### src/rtl/imem_loader_pkg.sv
// imem_loader_pkg: shared state encoding and sizing constants for the instruction-memory loader
package imem_loader_pkg;
    typedef enum logic [2:0] {IDLE, HDR, DATA, DONE, ERR} state_t;
    localparam int HDR_BYTES      = 4;
    localparam int LANE_W         = $clog2(HDR_BYTES);
    localparam int DEFAULT_ADDR_W = 8;
endpackage

### src/rtl/imem_byte_assembler.sv
// imem_byte_assembler: gathers four stream bytes little-endian into a 32-bit word
module imem_byte_assembler
    import imem_loader_pkg::*;
(
    input  logic        clk,
    input  logic        reset,
    input  logic        clr,
    input  logic        fire,
    input  logic [7:0]  data,
    output logic        word_complete,
    output logic [31:0] word
);
    logic [LANE_W-1:0] lane;
    logic [23:0]       shreg;
    // Earlier bytes shift down so byte k of a group ends up at bits [8k+7:8k]
    always_ff @(posedge clk or negedge reset)
        if (!reset) begin
            lane  <= '0;
            shreg <= '0;
        end else if (clr) begin
            lane  <= '0;
            shreg <= '0;
        end else if (fire) begin
            lane  <= lane + 1'b1;
            shreg <= {data, shreg[23:8]};
        end
    assign word_complete = fire && (lane == LANE_W'(HDR_BYTES - 1));
    assign word          = {data, shreg};
endmodule

### src/rtl/imem_loader.sv
// imem_loader: streams a length-prefixed image into instruction memory while holding the core in reset
module imem_loader
    import imem_loader_pkg::*;
#(
    parameter int ADDR_W = DEFAULT_ADDR_W
) (
    input  logic              clk,
    input  logic              reset,
    input  logic              start,
    input  logic              in_valid,
    input  logic [7:0]        in_data,
    output logic              in_ready,
    output logic              imem_we,
    output logic [ADDR_W-1:0] imem_addr,
    output logic [31:0]       imem_wdata,
    output logic              cpu_reset,
    output logic              busy,
    output logic              done,
    output logic              error,
    output logic [ADDR_W:0]   words_loaded
);
    localparam logic [31:0] DEPTH = 32'(1) << ADDR_W;

    state_t          state, state_nx;
    logic [ADDR_W:0] n_words;
    logic            fire, clr, word_complete, wr, last_word;
    logic [31:0]     word;

    assign busy      = (state == HDR) || (state == DATA);
    assign done      = state == DONE;
    assign error     = state == ERR;
    assign in_ready  = busy;
    assign fire      = in_valid && in_ready;
    assign clr       = start && !busy;
    assign wr        = (state == DATA) && word_complete;
    assign last_word = (words_loaded + 1'b1) == n_words;

    imem_byte_assembler u_asm (
        .clk           (clk),
        .reset         (reset),
        .clr           (clr),
        .fire          (fire),
        .data          (in_data),
        .word_complete (word_complete),
        .word          (word)
    );

    // Session sequencing: header decides DONE/ERR/DATA, the final data word ends the session
    always_comb begin
        state_nx = state;
        case (state)
            IDLE, DONE, ERR: if (start) state_nx = HDR;
            HDR:  if (word_complete) state_nx = (word == 32'd0) ? DONE : (word > DEPTH) ? ERR : DATA;
            DATA: if (word_complete && last_word) state_nx = DONE;
            default: state_nx = IDLE;
        endcase
    end

    // State register
    always_ff @(posedge clk or negedge reset)
        if (!reset) state <= IDLE;
        else        state <= state_nx;

    // Write port, word counter and core reset; the core is released only after a full cycle in DONE
    always_ff @(posedge clk or negedge reset)
        if (!reset) begin
            imem_we      <= 1'b0;
            imem_addr    <= '0;
            imem_wdata   <= '0;
            words_loaded <= '0;
            n_words      <= '0;
            cpu_reset    <= 1'b1;
        end else begin
            imem_we   <= wr;
            cpu_reset <= !(done && !start);
            if (state == HDR && word_complete) n_words <= word[ADDR_W:0];
            if (clr) begin
                words_loaded <= '0;
            end else if (wr) begin
                words_loaded <= words_loaded + 1'b1;
                imem_addr    <= words_loaded[ADDR_W-1:0];
                imem_wdata   <= word;
            end
        end
endmodule

### config.mk
export PLATFORM = asap7
export DESIGN_NAME = imem_loader
export DESIGN_NICKNAME = d
export VERILOG_FILES = /design/src/rtl/imem_loader_pkg.sv /design/src/rtl/imem_byte_assembler.sv /design/src/rtl/imem_loader.sv
export SDC_FILE = /design/constraint.sdc
export NUM_CORES = 1
export LEC_CHECK = 0
export BUFFER_PORTS_ARGS = -buffer_cell BUFx3_ASAP7_75t_R
export CELL_PAD_IN_SITES_DETAIL_PLACEMENT = 2
export CELL_PAD_IN_SITES_GLOBAL_PLACEMENT = 2
export CORE_MARGIN = 1
export CORE_UTILIZATION = 35
export CORNER = BC
export DETAILED_ROUTE_END_ITERATION = 10
export PLACE_DENSITY_LB_ADDON = 0.1
export SYNTH_ARGS = -nofsm -noshare
export SYNTH_HDL_FRONTEND = slang
export SYNTH_HIERARCHICAL = 1
export SYNTH_MINIMUM_KEEP_SIZE = 0
export SYNTH_SLANG_ARGS = --single-unit
### constraint.sdc
# times in ps, capacitances in fF
create_clock -name clk -period 440 [get_ports clk]
set_input_delay 22 -clock clk [delete_from_list [all_inputs] [get_ports clk]]
set_output_delay 22 -clock clk [all_outputs]
set_load 2 [all_outputs]
==> metrics.cfg, run 1 <==
[routing]
drt_iter0_markers=107
firstDrtPassIters=3
wire_per_inst_um=2.01
ant_nets=0
dr_total_vias=4354
viasPerCell=6.12
routed_wl_um=1430
drc=0

[worst_setup_path]
slowest_delay_ps=62
worstSetupEndpointType=register
reg2reg_depth=10
slowest_stage=DFFASRHQNx1
criticalPathCategory=reg -> reg
cp.required_ps=484
cp-endpoint=words_loaded[8]$_DFFE_PN0P_
startpoint=state[1]$_DFFE_PN0P_
path_depth=10
path_cells=XOR2x2, AND3x1, INVx11, NOR3x2, INVx1, OR2x2, BUFx3, AND2x2, OA21x2, AO21x1
timing.rr.end=words_loaded[8]$_DFFE_PN0P_
crit_family=simple AND/OR/NAND/NOR gates
path_buf_inv=3
r2r-start=state[1]$_DFFE_PN0P_
ff2ff_setup_slack_ps=106
arrival_ps=379
worst_setup_path_start_kind=register
cp_max_fo=55

[clocking]
cts_tree=built
clk_latency_ps=48
clockBufferDepth=2
cts_buffers=9
ctsResizeCount=0
htreeDepth=3
cts_root_buf=BUFx4
clk_pin_slew_ps=20
cts.sinks=89

[synth]
yosys_warnings=33
ys_ff_latch=89
synth.distinct_cells=35
synth_top_area_share_pct=51.7
ys.flop_type=DFFASRHQNx1
ys_seq_area_share_pct=51.7
yosysMostFrequentCell=DFFASRHQNx1
async_reset_ff_share_pct=100
synth_area_leader_cell=DFFASRHQNx1
synth.area.top_cells=DFFASRHQNx1, INVx1, NAND2x1
synth_commonest_cells=DFFASRHQNx1, INVx1, NAND2x1
syn_avg_cell_area_um2=0.145
synth_cells=450
syn-cell-area_um2=65.2

[worst_hold_path]
hold_path.class=in -> reg
min_path_cells=3

[placed_design]
routabilityCongestion=0.545
io_buffers=66
dpl.hpwl_um=1000

[outcome]
status=completed

[floorplanning]
die_w_um=15.7
rows=50
coreArea_um2=184
die_h_um=15.7
ioPinCount=67
dieArea_um2=245
start_util_pct=35.5

[power_and_ir_drop]
totalPowerFinal_uw=1130
p_leak_uw=0.0424
p_per_area_nw_per_um2=14300
irDropWorstVdd_uv=3410

[global_route]
grt-ovfl-total=0
grt_pass1_wl_um=2230
track_usage_pct=7.20
grt_pass1_vias=4273
grt_max_degree=90

[layout]
drive_gt1_share_pct=35.6
nFillCells=1166
layout.nets=620
regArea_um2=33.7
multiInputGateArea_um2=24.6
area_growth_pct=20.6
num_antenna_cells=0

[sta]
setup_violations=0
max_slew_margin_pct=61.1
finalCritPeriodShare_pct=76.0
rsz0062_at_grt=no
drv_slew=0
hold_violations=0
setup_tns_ps=0
fin_crit_ps=334
worstMarginPinSlew_ps=124
timing.fmax_mhz=2990
skew_ps=3.67

[job]
drv_cap=0

==> worst reg2reg max path, stage by stage (launching register included) <==
cell	delay (ps)
DFFASRHQNx1	62
XOR2x2	36
AND3x1	39
INVx11	14
NOR3x2	20
INVx1	9
OR2x2	18
BUFx3	45
AND2x2	52
OA21x2	21
AO21x1	16
==> state kept, by name, indices dropped and copies added (netlist names) <==
register / flops
u_asm/lane: 2
n_words: 9
words_loaded: 9
imem_addr: 8
cpu_reset: 1
imem_we: 1
state: 3
imem_wdata: 32
u_asm/shreg: 24
==> routing by layer <==
layer | GRT usage (%) | vias up | wire, um
M3 | 15.4 | 170 | 746
M4 | 1.85 | 45 | 68
M5 | 2.41 | 0 | 48
M2 | 15.3 | 2500 | 566
M1 | - | 1639 | -
M7 | 0 | - | 0
M6 | 0 | 0 | 0
==> power by group <==
| group | internal (uW) | switching, uW |
|---|---|---|
| Combinational | 270 | 249 |
| Clock | 84.8 | 103 |
| Sequential | 349 | 69.6 |
==> per-stage QoR <==
step,area [um2],utilization [%],setup WS (ps),hold slack (ps),cells
after floorplan,69.0,-,156,-3.79,537
after global placement,75.2,40.9,113,38.7,675
after detailed placement,75.2,40.9,111,38.5,675
after CTS,78.1,42.5,108,2.62,708
after global routing,78.7,42.8,98.0,1.52,712
final,78.7,42.8,106,5.26,712
==> cells in the final DEF (no fill, tap or decap), types with 2 or more instances in the layout <==
master and instances:
OA211x2 26, OA21x2 25, XNOR2x1 2, AOI21x1 3, INVx1 86, DFFASRHQNx1 89, BUFx2 22, BUFx4 9
XNOR2x2 7, OR3x1 3, OR3x2 2, AND3x1 5, INVx3 2, OR4x1 7, OR5x1 3, XOR2x2 3
NOR2x1 9, OR2x2 5, BUFx8 3, AO21x1 42, NAND2x1 43, AO32x1 2, OAI21x1 5, TIEHIx1 89
AND2x2 39, BUFx3 69, NAND3x1 2
==> cell type report <==
cell class | instances | area share, %
Sequential cell | 89 | 42.9
Multi-Input combinational cell | 241 | 31.3
Timing Repair Buffer | 91 | 10.0
Inverter | 87 | 5.02
Tie cell | 89 | 4.95
Tap cell | 100 | 3.71
Clock buffer | 13 | 1.93
Clock inverter | 2 | 0.185
==> cell families (layout without fill, tap and decap cells) <==
family,count (synthesis),in the layout,synth area share (%)
compound gates,107,107,17.0
xor+xnor,12,12,3.00
buf+inv,118,193,10.4
flops,89,89,51.7
other cells,2,89,0.134
simple gates,122,122,17.7
==> how the worst min path moves through the flow <==
stage	slack, ps	to	startpoint
floorplan	-4	cpu_reset$_DFF_PN1_	reset
global placement	39	imem_wdata[30]$_DFFE_PN0P_	in_data[6]
detailed placement	39	cpu_reset$_DFF_PN1_	start
CTS	3	u_asm/shreg[17]$_DFFE_PN0P_	in_data[1]
global route	2	u_asm/shreg[17]$_DFFE_PN0P_	in_data[1]
finish	5	u_asm/shreg[17]$_DFFE_PN0P_	in_data[1]
==> what timing repair did <==
item,4_1_cts,5_1_grt
endpoints found under the hold margin,17,38
setup buffers,0,0
hold buffers,18,3
(Power assumes the default switching activity.)
==> run 2, diff against run 1 <==
==> constraint.sdc (replaced) <==
# times in ps, capacitances in fF
create_clock -name clk -period 340 [get_ports clk]
set_input_delay 17 -clock clk [delete_from_list [all_inputs] [get_ports clk]]
set_output_delay 17 -clock clk [all_outputs]
set_load 2 [all_outputs]
==> run 2 against run 1 <==
Against the previous run:
- clock skew is 0.79 ps lower
- via count is 0.48% higher
- fmax is 7.1% higher
==> metrics.cfg, run 2 (same netlist as run 1, synthesis figures left out) <==
[floorplanning]
die_h_um=15.7  ; unchanged
rows=50  ; unchanged
dieArea_um2=245  ; unchanged
die_w_um=15.7  ; unchanged
start_util_pct=35.5  ; unchanged
ioPinCount=67  ; unchanged
coreArea_um2=184  ; unchanged

[worst_hold_path]
hold_path.class=in -> reg  ; unchanged
hold_end=cpu_reset$_DFF_PN1_  ; was u_asm/shreg[17]$_DFFE_PN0P_
min_path_cells=5  ; was 3
worstHoldStart=start  ; was in_data[1]

[placed_design]
pre_cts_ws_ps=33.7  ; was 111 ps
place_area_um2=75.7  ; was 75.2 um2
routabilityCongestion=0.527  ; was 0.545
dpl.hpwl_um=1030  ; was 1000 um
io_buffers=66  ; unchanged

[routing]
drt_iter0_markers=144  ; was 107
wl_m4_um=69  ; was 68 um
wire_per_inst_um=2.01  ; about the same
dr_total_vias=4375  ; was 4354
firstDrtPassIters=3  ; unchanged
routed_wl_um=1440  ; was 1430 um
dr_wl_m3_um=751  ; was 746 um
drc=0  ; unchanged
ant_nets=0  ; unchanged
wl_m2_um=566  ; unchanged
viasPerCell=6.11  ; was 6.12

[clocking]
htreeDepth=3  ; unchanged
clk_latency_ps=49  ; was 48 ps
cts.sinks=89  ; unchanged
cts_tree=built  ; unchanged
clk_pin_slew_ps=20  ; about the same
clockBufferDepth=2  ; unchanged
cts_root_buf=BUFx4  ; unchanged
ctsResizeCount=0  ; unchanged
cts_buffers=9  ; unchanged

[layout]
final_cell_mix=DFFASRHQNx1, TIEHIx1, INVx1  ; unchanged
drive_gt1_share_pct=36.0  ; was 35.6%
largest_reg_flops=32  ; unchanged
final_util_pct=43.2  ; was 42.8%
largestRegisters=imem_wdata: 32 flops, u_asm/shreg: 24 flops  ; unchanged
multiInputGateArea_um2=24.6  ; unchanged
regArea_um2=33.7  ; unchanged
nFillCells=1180  ; was 1166
finalInstanceArea_um2=79.3  ; was 78.7 um2
area_growth_pct=21.6  ; was 20.6%
layout.nets=623  ; was 620
regMostFlops=imem_wdata  ; unchanged
num_antenna_cells=0  ; unchanged

[worst_setup_path]
timing.rr.end=words_loaded[8]$_DFFE_PN0P_  ; unchanged
reg2reg_depth=11  ; was 10
cp_max_fo=23  ; was 55
criticalPathCategory=reg -> reg  ; unchanged
worstSetupEndpointType=register  ; unchanged
worst_setup_path_start_kind=register  ; unchanged
r2r-start=state[0]$_DFFE_PN0P_  ; was state[1]$_DFFE_PN0P_
cp.required_ps=375  ; was 484 ps
ff2ff_setup_slack_ps=28  ; was 106 ps
arrival_ps=348  ; was 379 ps

[sta]
max_slew_margin_pct=43.7  ; was 61.1%
setup_ws_ps=27.7  ; was 106 ps
setup_violations=0  ; unchanged
hold_violations=0  ; unchanged
holdWs_ps=5.23  ; was 5.26 ps
rsz0062_at_grt=no  ; unchanged
drv_slew=0  ; unchanged
fin_crit_ps=312  ; was 334 ps
skew_ps=2.88  ; was 3.67 ps
timing.fmax_mhz=3200  ; was 2990 MHz
finalCritPeriodShare_pct=91.9  ; was 76.0%
worstMarginPinSlew_ps=180  ; was 124 ps
setup_tns_ps=0  ; unchanged

[power_and_ir_drop]
p_int_uw=958  ; was 704 uW
power.share.sequential_pct=35.4  ; was 37.2%
sw_frac_of_total_pct=36.6  ; was 37.5%
power_frac_clock_pct=19.3  ; was 16.7%
pwr-share-comb_pct=45.3  ; was 46.1%
p_leak_uw=0.0433  ; was 0.0424 uW
p_per_area_nw_per_um2=19000  ; was 14300 nW/um2
p_sw_uw=553  ; was 421 uW
irDropWorstVdd_uv=4690  ; was 3410 uV

[global_route]
grt-ovfl-total=0  ; unchanged
track_usage_pct=7.44  ; was 7.20%
grt_pass1_wl_um=2300  ; was 2230 um
grt_max_degree=73  ; was 90
grt_pass1_vias=4418  ; was 4273

[job]
drv_cap=0  ; unchanged

[outcome]
status=completed  ; unchanged

run 2: cell types whose count changed in the layout (fill, tap and decap cells not counted), sizes merged:
cell / previous run / this run
BUF: 104 / 108
run 2: worst max path at each step:
stage | start | endpoint | slack, ps | cells after the start
after global routing | state[0]$_DFFE_PN0P_ | words_loaded[8]$_DFFE_PN0P_ | 15 | 11
after CTS | state[0]$_DFFE_PN0P_ | words_loaded[8]$_DFFE_PN0P_ | 29 | 11
after global placement | state[0]$_DFFE_PN0P_ | words_loaded[8]$_DFFE_PN0P_ | 38 | 11
after detailed placement | state[0]$_DFFE_PN0P_ | words_loaded[8]$_DFFE_PN0P_ | 34 | 11
final | state[0]$_DFFE_PN0P_ | words_loaded[8]$_DFFE_PN0P_ | 28 | 11
after floorplan | state[1]$_DFFE_PN0P_ | state[0]$_DFFE_PN0P_ | 56 | 12
run 2: worst max-delay path: stages, from the launching register on:
cell         delay [ps]
DFFASRHQNx1          51
XOR2x2               30
AND3x1               38
INVx11               13
NOR3x2               19
INVx1                 8
OR2x2                32
INVx1                16
BUFx3                30
AND2x2               20
OA21x2               15
AO21x1               11
run 2: per-layer routing:
layer / vias up / global-route usage, % / part of all wire, %
M4: 50 / 1.90 / 4.8
M1: 1648 / - / -
M6: 0 / 0 / 0
M5: 0 / 2.66 / 3.4
M3: 158 / 15.6 / 52
M7: - / 0 / 0
M2: 2519 / 16.1 / 39
run 2: metrics by stage:
stage               cells  total power (uW)
global route          716              1570
CTS                   714              1520
floorplan             537              1120
global placement      680              1220
detailed placement    680              1230
finish                716              1510
run 2: final cells by class:
cell class	instances	share of cell area, %
tie	89	4.91
multi-input combinational	241	31.0
tap	100	3.68
clock buffer	14	2.48
clock inverter	2	0.221
sequential	89	42.5
timing repair buffer	94	10.1
inverter	87	4.98
run 2: power by group through the flow:
stage          clock network (uW)  registers, uW  logic, uW
3_5_place_dp                    0            546        683
6_report                      292            534        685
4_1_cts                       297            536        691
5_1_grt                       307            542        722
3_3_place_gp                    0            544        677
2_1_floorplan                   0            529        594
run 2: timing repair:
action                                 4_1_cts  5_1_grt
hold buffers                                18        2
endpoints found under the hold margin       17       13
setup buffers                                0        0
